**config.mk**
```make
export PLATFORM = ihp-sg13g2
export DESIGN_NAME = ram_rd_streamer
export DESIGN_NICKNAME = d
export VERILOG_FILES = /design/src/rtl/ram_rd_streamer.sv
export SDC_FILE = /design/constraint.sdc
export NUM_CORES = 1
export LEC_CHECK = 0
export BUFFER_PORTS_ARGS = -buffer_cell sg13g2_buf_2
export CORE_ASPECT_RATIO = 2
export CORE_MARGIN = 20
export CORE_UTILIZATION = 36
export CTS_CLUSTER_DIAMETER = 120
export CTS_CLUSTER_SIZE = 6
export DETAILED_ROUTE_END_ITERATION = 12
export GPL_TIMING_DRIVEN = 0
export PLACE_DENSITY_LB_ADDON = 0.3
export SLEW_MARGIN = 10
export SYNTH_ARGS = -nofsm -noshare
export SYNTH_HDL_FRONTEND = slang
export SYNTH_SLANG_ARGS = --single-unit
export TNS_END_PERCENT = 30
```
**constraint.sdc**
```tcl
create_clock -name clk -period 2.3 [get_ports clk]
set_clock_uncertainty 0.2 [all_clocks]
set_input_delay 0.46 -clock clk [delete_from_list [all_inputs] [get_ports clk]]
set_output_delay 0.46 -clock clk [all_outputs]
set_load 0.1 [all_outputs]
```
**src/rtl/ram_rd_streamer.sv**
```systemverilog
//==============================================================================
//  Module   : ram_rd_streamer
//  Purpose  : Read engine for ram_1r1w_sync_backpressure. Accepts a command
//             (base address, element count), issues sequential reads to the
//             RAM with address wrap at ELS_P-1, and returns the responses as a
//             valid/ready beat stream with a last flag.
//  Ports    : clk, rst_n                  clock, async active-low reset
//             cmd_val/cmd_rdy             command handshake
//             cmd_base_addr, cmd_num_els  first entry, entry count (0 legal)
//             rd_req_val/rdy/addr         RAM read-request port
//             rd_resp_val/rdy/data        RAM read-response port
//             out_val/rdy/data/last       output beat stream
//             busy                        command in progress
//  Options  : RAM_RD_STREAMER_OUT_REG_EN  registers the output through a
//             2-entry skid buffer (first beat one cycle later, full rate).
//  Revision : 1.0  initial release
//==============================================================================
`timescale 1ns/1ps
`default_nettype none

module ram_rd_streamer #(
    parameter int WIDTH_P  = 256,
    parameter int ELS_P    = 64,
    parameter int ADDR_W_P = (ELS_P > 1) ? $clog2(ELS_P) : 1,
    parameter int LEN_W_P  = 16
) (
    input  logic                clk,
    input  logic                rst_n,
    input  logic                cmd_val,
    input  logic [ADDR_W_P-1:0] cmd_base_addr,
    input  logic [LEN_W_P-1:0]  cmd_num_els,
    output logic                cmd_rdy,
    output logic                rd_req_val,
    output logic [ADDR_W_P-1:0] rd_req_addr,
    input  logic                rd_req_rdy,
    input  logic                rd_resp_val,
    input  logic [WIDTH_P-1:0]  rd_resp_data,
    output logic                rd_resp_rdy,
    output logic                out_val,
    output logic [WIDTH_P-1:0]  out_data,
    output logic                out_last,
    input  logic                out_rdy,
    output logic                busy
);

    localparam logic [1:0] c_st_idle  = 2'd0;
    localparam logic [1:0] c_st_issue = 2'd1;
    localparam logic [1:0] c_st_drain = 2'd2;

    localparam logic [ADDR_W_P-1:0] c_last_addr = ADDR_W_P'(ELS_P - 1);

    logic [1:0]          r_state;
    logic [ADDR_W_P-1:0] r_cur_addr;
    logic [LEN_W_P-1:0]  r_num_els;
    logic [LEN_W_P-1:0]  r_issued_cnt;
    logic [LEN_W_P-1:0]  r_recv_cnt;

    logic                w_busy;
    logic                w_cmd_hs;
    logic                w_req_hs;
    logic                w_out_hs;
    logic                w_recv_last;
    logic                w_recv_inc;
    logic [LEN_W_P-1:0]  w_issued_nxt;

    assign w_busy       = (r_state != c_st_idle);
    assign cmd_rdy      = (r_state == c_st_idle);
    assign busy         = w_busy;
    assign rd_req_val   = (r_state == c_st_issue);
    assign rd_req_addr  = r_cur_addr;

    assign w_cmd_hs     = cmd_val & cmd_rdy;
    assign w_req_hs     = rd_req_val & rd_req_rdy;
    assign w_out_hs     = out_val & out_rdy;
    assign w_issued_nxt = r_issued_cnt + LEN_W_P'(1);
    // Response currently being received is the final one of the command.
    assign w_recv_last  = (r_recv_cnt == (r_num_els - LEN_W_P'(1)));

`ifdef RAM_RD_STREAMER_OUT_REG_EN
    // Two entries let a response be accepted on the same cycle the head
    // leaves, so rd_resp_rdy never drops while out_rdy is high.
    logic [WIDTH_P:0] r_skid [2];
    logic             r_wr_ptr;
    logic             r_rd_ptr;
    logic [1:0]       r_count;
    logic             w_full;
    logic             w_push;
    logic             w_pop;

    assign w_full      = (r_count == 2'd2);
    assign w_push      = w_busy & rd_resp_val & ~w_full;
    assign w_pop       = (r_count != 2'd0) & out_rdy;
    assign rd_resp_rdy = w_busy & ~w_full;
    assign out_val     = (r_count != 2'd0);
    assign out_data    = r_skid[r_rd_ptr][WIDTH_P-1:0];
    assign out_last    = out_val & r_skid[r_rd_ptr][WIDTH_P];
    assign w_recv_inc  = w_push;

    always_ff @(posedge clk or negedge rst_n) begin
        if (!rst_n) begin
            r_skid[0] <= '0;
            r_skid[1] <= '0;
            r_wr_ptr  <= 1'b0;
            r_rd_ptr  <= 1'b0;
            r_count   <= 2'd0;
        end else begin
            if (w_push) begin
                r_skid[r_wr_ptr] <= {w_recv_last, rd_resp_data};
                r_wr_ptr         <= ~r_wr_ptr;
            end
            if (w_pop) begin
                r_rd_ptr <= ~r_rd_ptr;
            end
            r_count <= r_count + {1'b0, w_push} - {1'b0, w_pop};
        end
    end
`else
    // Responses are ignored while idle; the RAM never produces one then.
    assign out_val     = w_busy & rd_resp_val;
    assign out_data    = rd_resp_data;
    assign rd_resp_rdy = w_busy & out_rdy;
    assign out_last    = out_val & w_recv_last;
    assign w_recv_inc  = w_out_hs;
`endif

    always_ff @(posedge clk or negedge rst_n) begin
        if (!rst_n) begin
            r_state      <= c_st_idle;
            r_cur_addr   <= '0;
            r_num_els    <= '0;
            r_issued_cnt <= '0;
            r_recv_cnt   <= '0;
        end else begin
            // w_recv_inc is gated by w_busy, so this never races the clear
            // performed on command acceptance below.
            if (w_recv_inc) begin
                r_recv_cnt <= r_recv_cnt + LEN_W_P'(1);
            end
            case (r_state)
                c_st_idle: begin
                    if (w_cmd_hs) begin
                        r_cur_addr   <= cmd_base_addr;
                        r_num_els    <= cmd_num_els;
                        r_issued_cnt <= '0;
                        r_recv_cnt   <= '0;
                        if (cmd_num_els != '0) begin
                            r_state <= c_st_issue;
                        end
                    end
                end
                c_st_issue: begin
                    if (w_req_hs) begin
                        r_issued_cnt <= w_issued_nxt;
                        r_cur_addr   <= (r_cur_addr == c_last_addr) ? '0
                                        : r_cur_addr + ADDR_W_P'(1);
                        if (w_issued_nxt == r_num_els) begin
                            r_state <= c_st_drain;
                        end
                    end
                end
                c_st_drain: begin
                    // The last-tagged beat is the final one held anywhere,
                    // so its handshake means every response has left.
                    if (w_out_hs && out_last) begin
                        r_state <= c_st_idle;
                    end
                end
                default: r_state <= c_st_idle;
            endcase
        end
    end

`ifndef SYNTHESIS
    a_no_resp_idle: assert property (@(posedge clk) disable iff (!rst_n)
        !((r_state == c_st_idle) && rd_resp_val));
`endif

endmodule

`default_nettype wire

```
==> flow_summary.ini, run 1 <==
[outcome]
status = finished clean

[logic_synthesis]
ys_warn_count = 1
synthFlopType = dfrbpq_1
synthDistinctLibCells = 30
syn_avg_cell_area_um2 = 12.1
synth.most_common_cell = buf_1
ys_ff_latch = 56
synth_area_leaders = dfrbpq_1, buf_1, o21ai_1
synth_fp_nets = 995
yosys.area.top_type = dfrbpq_1
synthTopCellsByCount = buf_1, dfrbpq_1, o21ai_1
yosysTopAreaCellShare_pct = 31.9
syn_inst = 711
synth.cell_area_um2 = 8590
synth_seq_area_share_pct = 31.9

[setup_path]
cpLargestDelayFamily = simple AND/OR/NAND/NOR gates
crit_arrival_ns = 1.63
path_class = reg2out
path_max_fanout = 8
crit_buf_inv = 5
critPathRequiredTime_ns = 1.64
crit_cells = 11
critPathCaptureType = output pin
crit_chain = buf_8 -> nor4_2 -> buf_1 -> nand4_1 -> buf_2 -> buf_4 -> mux2_1 -> nor2_1 -> nor4_2 -> and2_1 -> buf_8
r2r_cells = 13
max_stage_delay_ns = 0.20
cp-start-kind = register
crit_slowest_cell = dfrbpq_2

[placed_design]
portBuffers = 295
dpl.hpwl_um = 33200
routabilityCongestion = 0.783

[clock_network]
numCtsBuffers = 9
clk_pin_slew_worst_paths_ns = 0.03
clock_latency_ns = 0.18
cts_htree_levels = 3
cts_tree = done
cts_root_buffer = buf_8
cts.sinks = 56
cts_hold_buffers = 0
clockBufferDepth = 2

[timing]
finalHoldViolCount = 0
fmax_ghz = 0.436
drv_fanout = 0
maxSlewHeadroom_pct = 74.6
min_period_over_period_pct = 99.8
holdWs_ns = 0.112
rsz0062_at_grt = true
tightest_slew_ns = 0.638
period_minus_slack_ns = 2.29
drv_slew = 0
finalSetupViolCount = 0

[power_and_ir_drop]
powerDensity_nw_per_um2 = 331
irDropWorstVdd_uv = 7750
power_leakage_nw = 784
power_mw = 3.95

[die]
io_pins = 552
coreArea_um2 = 23500
die_h_um = 258
start_util_pct = 36.6
dieArea_um2 = 38600
tap_cells = 0
rows = 57
die_w_um = 149

[finish]
syn_to_final_growth_pct = 38.9
layout-drive-gt1-share_pct = 31.9
n_antenna_cell = 0
nNetsFinal = 1339

[hold_path]
min-delay-path-class = reg2reg
hold_path_depth = 2

[routing]
viasPerCell = 5.16
wl_per_cell_um = 35.1
initialDrtViolationCount = 383
vias = 5435
firstDrtPassIters = 4
antenna_left = 0
routed_wl_um = 37000
drcViolationCount = 0

[grt]
overflow = 0
track_usage_pct = 12.4
grt_pass1_vias = 5397
antenna_found_initial = 0
grt_first_pass_wirelength_um = 49000
grt_max_degree = 9

[run]
cap_violations = 0
-- flip-flops by register name (all words and copies together) (netlist names) --
register and flops:
r_issued_cnt 16, r_num_els 16, r_recv_cnt 16, r_state 2, rd_req_addr 6
-- cell type report --
| class | count | area (um2) |
|---|---|---|
| fillers | 1461 | 11500 |
| clock buffers | 9 | 212 |
| plain buffers | 292 | 2170 |
| multi-input cells | 337 | 3590 |
| flip-flops and latches | 56 | 2750 |
| repair buffers | 340 | 3110 |
| inverters | 19 | 103 |
-- final timing paths --
check | endpoint | slack, ns | from
max | out_last | 0.006 | r_num_els[0]
min | rd_req_addr[5] | 0.11 | rd_req_addr[5]
max in group asynchronous | r_num_els[0] | 0.76 | rst_n
min reg2reg | rd_req_addr[5] | 0.11 | rd_req_addr[5]
max reg2reg | r_issued_cnt[15] | 0.23 | r_state[1]
min in group asynchronous | r_issued_cnt[7] | 0.49 | rst_n
-- metrics by stage --
step	utilization [%]	setup TNS [ns]	setup WS, ns	instances	instance area [um2]
after floorplan	-	0	0.150	711	8590
final	50.8	0	0.00574	1053	11900
after CTS	50.8	0	0.00953	1053	11900
after global placement	48.0	-0.234	-0.234	1006	11300
after detailed placement	48.8	-0.426	-0.418	1033	11500
after global routing	50.8	-0.136	-0.136	1053	11900
-- worst reg2reg max path, stage delays in order, from the launching register on --
cell      delay, ns
dfrbpq_1       0.23
inv_1          0.07
nand2_1        0.05
buf_1          0.16
inv_1          0.11
and2_1         0.10
buf_2          0.13
nor2_1         0.07
buf_1          0.08
buf_1          0.21
buf_1          0.16
buf_1          0.22
o21ai_1        0.12
o21ai_1        0.05
-- placed cells by master, fill, tap and decap left out, types with 16 or more instances in the layout --
master,Yosys,layout
nand2_1,36,36
nor2_1,41,41
nand3_1,21,21
a21oi_1,21,20
buf_1,292,319
o21ai_1,46,46
dfrbpq_1,56,52
xnor2_1,22,22
buf_8,2,16
mux2_1,18,18
buf_2,4,302
xor2_1,18,18
inv_1,19,19
-- timing repair --
item / 4_1_cts / 5_1_grt
setup endpoints to repair: 1 / 1
pin swaps: 8 / 1
gates resized for setup: 27 / 1
setup buffers: 18 / 0
-- power by group --
part / internal, mW / switching [mW] / total, mW
Sequential: 1.52 / 0.110 / 1.63
Combinational: 0.463 / 1.33 / 1.79
Clock: 0.288 / 0.232 / 0.521
-- logic make-up (layout without fill, tap and decap cells) --
logic type	count (synthesis)	after routing	share of synthesized area, %
xor+xnor	40	40	6.76
simple gates	195	195	20.9
mux	18	18	3.80
compound gates	84	84	9.53
flops	56	56	31.9
buf+inv	318	660	27.0
-- metal layers --
layer | part of all wire, % | global-route usage, % | wire [um]
Metal5 | 0 | 0 | 0
Metal3 | 51 | 21.1 | 18900
Metal2 | 43 | 28.6 | 15900
Metal4 | 5.9 | 0.887 | 2190
Power figures use the tool's default switching activity.
==> run 2: changes to the inputs <==
- CELL_PAD_IN_SITES_DETAIL_PLACEMENT: not set -> 0
- CELL_PAD_IN_SITES_GLOBAL_PLACEMENT: not set -> 2
- CORE_UTILIZATION: 36 -> 19
==> run 2 against run 1 <==
Net effect: die area rose by 68%; sequential power barely moved; worst setup slack improved by 0.040 ns; total power rose by 9.4%; final cell count rose by 1.0%; non-clock buffer count rose by 11; global-route usage fell by 5.1 points; register-to-register slack got worse by 0.15 ns; highest routed layer unchanged; cell area rose by 2.7%.
==> flow_summary.ini, run 2 (synthesized netlist as in run 1, its figures left out) <==
[routing]
initialDrtViolationCount = 281
drcViolationCount = 0
routed_wl_um = 37300
viasPerCell = 5.00
firstDrtPassIters = 4
antenna_left = 0
wl_per_cell_um = 35.1
vias = 5321

[timing]
tightest_slew_ns = 0.594
rsz0062_at_grt = true
fmax_ghz = 0.444
finalSetupViolCount = 0
maxSlewHeadroom_pct = 76.3
drv_slew = 0
period_minus_slack_ns = 2.25
finalHoldViolCount = 0
drv_fanout = 0
layout_setup_ws_ns = 0.0456
min_period_over_period_pct = 98.0
holdWs_ns = 0.101

[setup_path]
crit_arrival_ns = 1.59
cp-startpoint = r_num_els[0]
cp-start-kind = register
critPathCaptureType = output pin
r2r_start = r_num_els[0]
critPathRequiredTime_ns = 1.64
path_max_fanout = 5
path_class = reg2out
r2r_setup_slack_ns = 0.08

[power_and_ir_drop]
power_mw = 4.32
power_leakage_nw = 2050
irDropWorstVdd_uv = 4490
powerDensity_nw_per_um2 = 353

[clock_network]
cts_htree_levels = 3
clock_latency_ns = 0.17
cts_tree = done
numCtsBuffers = 9
cts_root_buffer = buf_16
clk_pin_slew_worst_paths_ns = 0.02
clockBufferDepth = 2
cts_hold_buffers = 0
cts.sinks = 56

[die]
rows = 78
die_h_um = 341
tap_cells = 0
dieArea_um2 = 64800
start_util_pct = 19.4
coreArea_um2 = 44200
io_pins = 552
die_w_um = 190

[outcome]
status = finished clean

[hold_path]
min-delay-path-class = reg2reg
hp-start = rd_req_addr[3]

[grt]
grt_max_degree = 9
track_usage_pct = 7.33
grt_first_pass_wirelength_um = 49600
grt_pass1_vias = 5314
antenna_found_initial = 0
overflow = 0

[placed_design]
placement.setup.worst_slack_ns = -0.456
portBuffers = 295
detailed_place.area_um2 = 11500
dpl.hpwl_um = 33200
dp.cells = 1034
routabilityCongestion = 0.681

[finish]
layout_commonest_cell = buf_1
nFillCells = 3096
design_area_um2 = 12300
reg_top3 = r_issued_cnt (16), r_num_els (16), r_recv_cnt (16)
n_antenna_cell = 0
syn_to_final_growth_pct = 42.7
stdcell_count = 1064
final_cell_mix = buf_1, buf_2, dfrbpq_1, o21ai_1, nor2_1
layout-drive-gt1-share_pct = 32.5
nNetsFinal = 1350

[run]
cap_violations = 0
==> run 2: metrics by stage <==
step                      TNS (ns)  utilization (%)
after CTS                   -0.145             27.4
after global routing        -0.148             27.7
after floorplan                  0                -
after global placement       -1.29             25.5
final                            0             27.7
after detailed placement     -1.41             26.0
==> run 2: cell type report <==
cell class / instances / area [um2] / area share (%)
plain buffers: 291 / 2170 / 17.7
repair buffers: 352 / 3220 / 26.3
clock buffers: 9 / 408 / 3.33
multi-input cells: 337 / 3590 / 29.3
flip-flops and latches: 56 / 2760 / 22.5
inverters: 19 / 103 / 0.844
==> run 2: layer usage <==
layer / up-vias / routed length, um / GRT usage, %
Metal5: - / 0 / 0
Metal4: 0 / 830 / 0.204
Metal3: 69 / 19300 / 12.3
Metal2: 2413 / 17200 / 17.3
Metal1: 2839 / - / -
==> run 2: report_power, final <==
group | total, mW | switching, mW | internal, mW
clock network | 0.870 | 0.299 | 0.569
registers | 1.65 | 0.119 | 1.53
logic | 1.80 | 1.33 | 0.476
total | 4.32 | 1.74 | 2.58
==> run 2: worst max-delay path, stage by stage, from the launching register on <==
cell,delay (ns)
dfrbpq_2,0.19
buf_8,0.08
nor4_2,0.11
buf_2,0.13
buf_8,0.08
buf_2,0.07
and4_1,0.16
nand3_1,0.09
a221oi_1,0.23
and2_1,0.16
buf_8,0.11
==> run 2: path summary, 6_finish.rpt <==
| path | to | cells after the start |
|---|---|---|
| min in group asynchronous | rd_req_addr[4] | 3 |
| worst min-delay path | rd_req_addr[3] | 2 |
| max in group asynchronous | r_recv_cnt[0] | 4 |
| worst min register to register | rd_req_addr[3] | 2 |
| worst max register to register | r_state[1] | 18 |
| worst max-delay path | out_last | 10 |
==> run 2: repair_timing <==
item,in CTS,in global routing
endpoints found under the setup margin,4,21
pin swaps,9,9
resized for setup,17,26
gates cloned,0,0
setup buffers,17,14
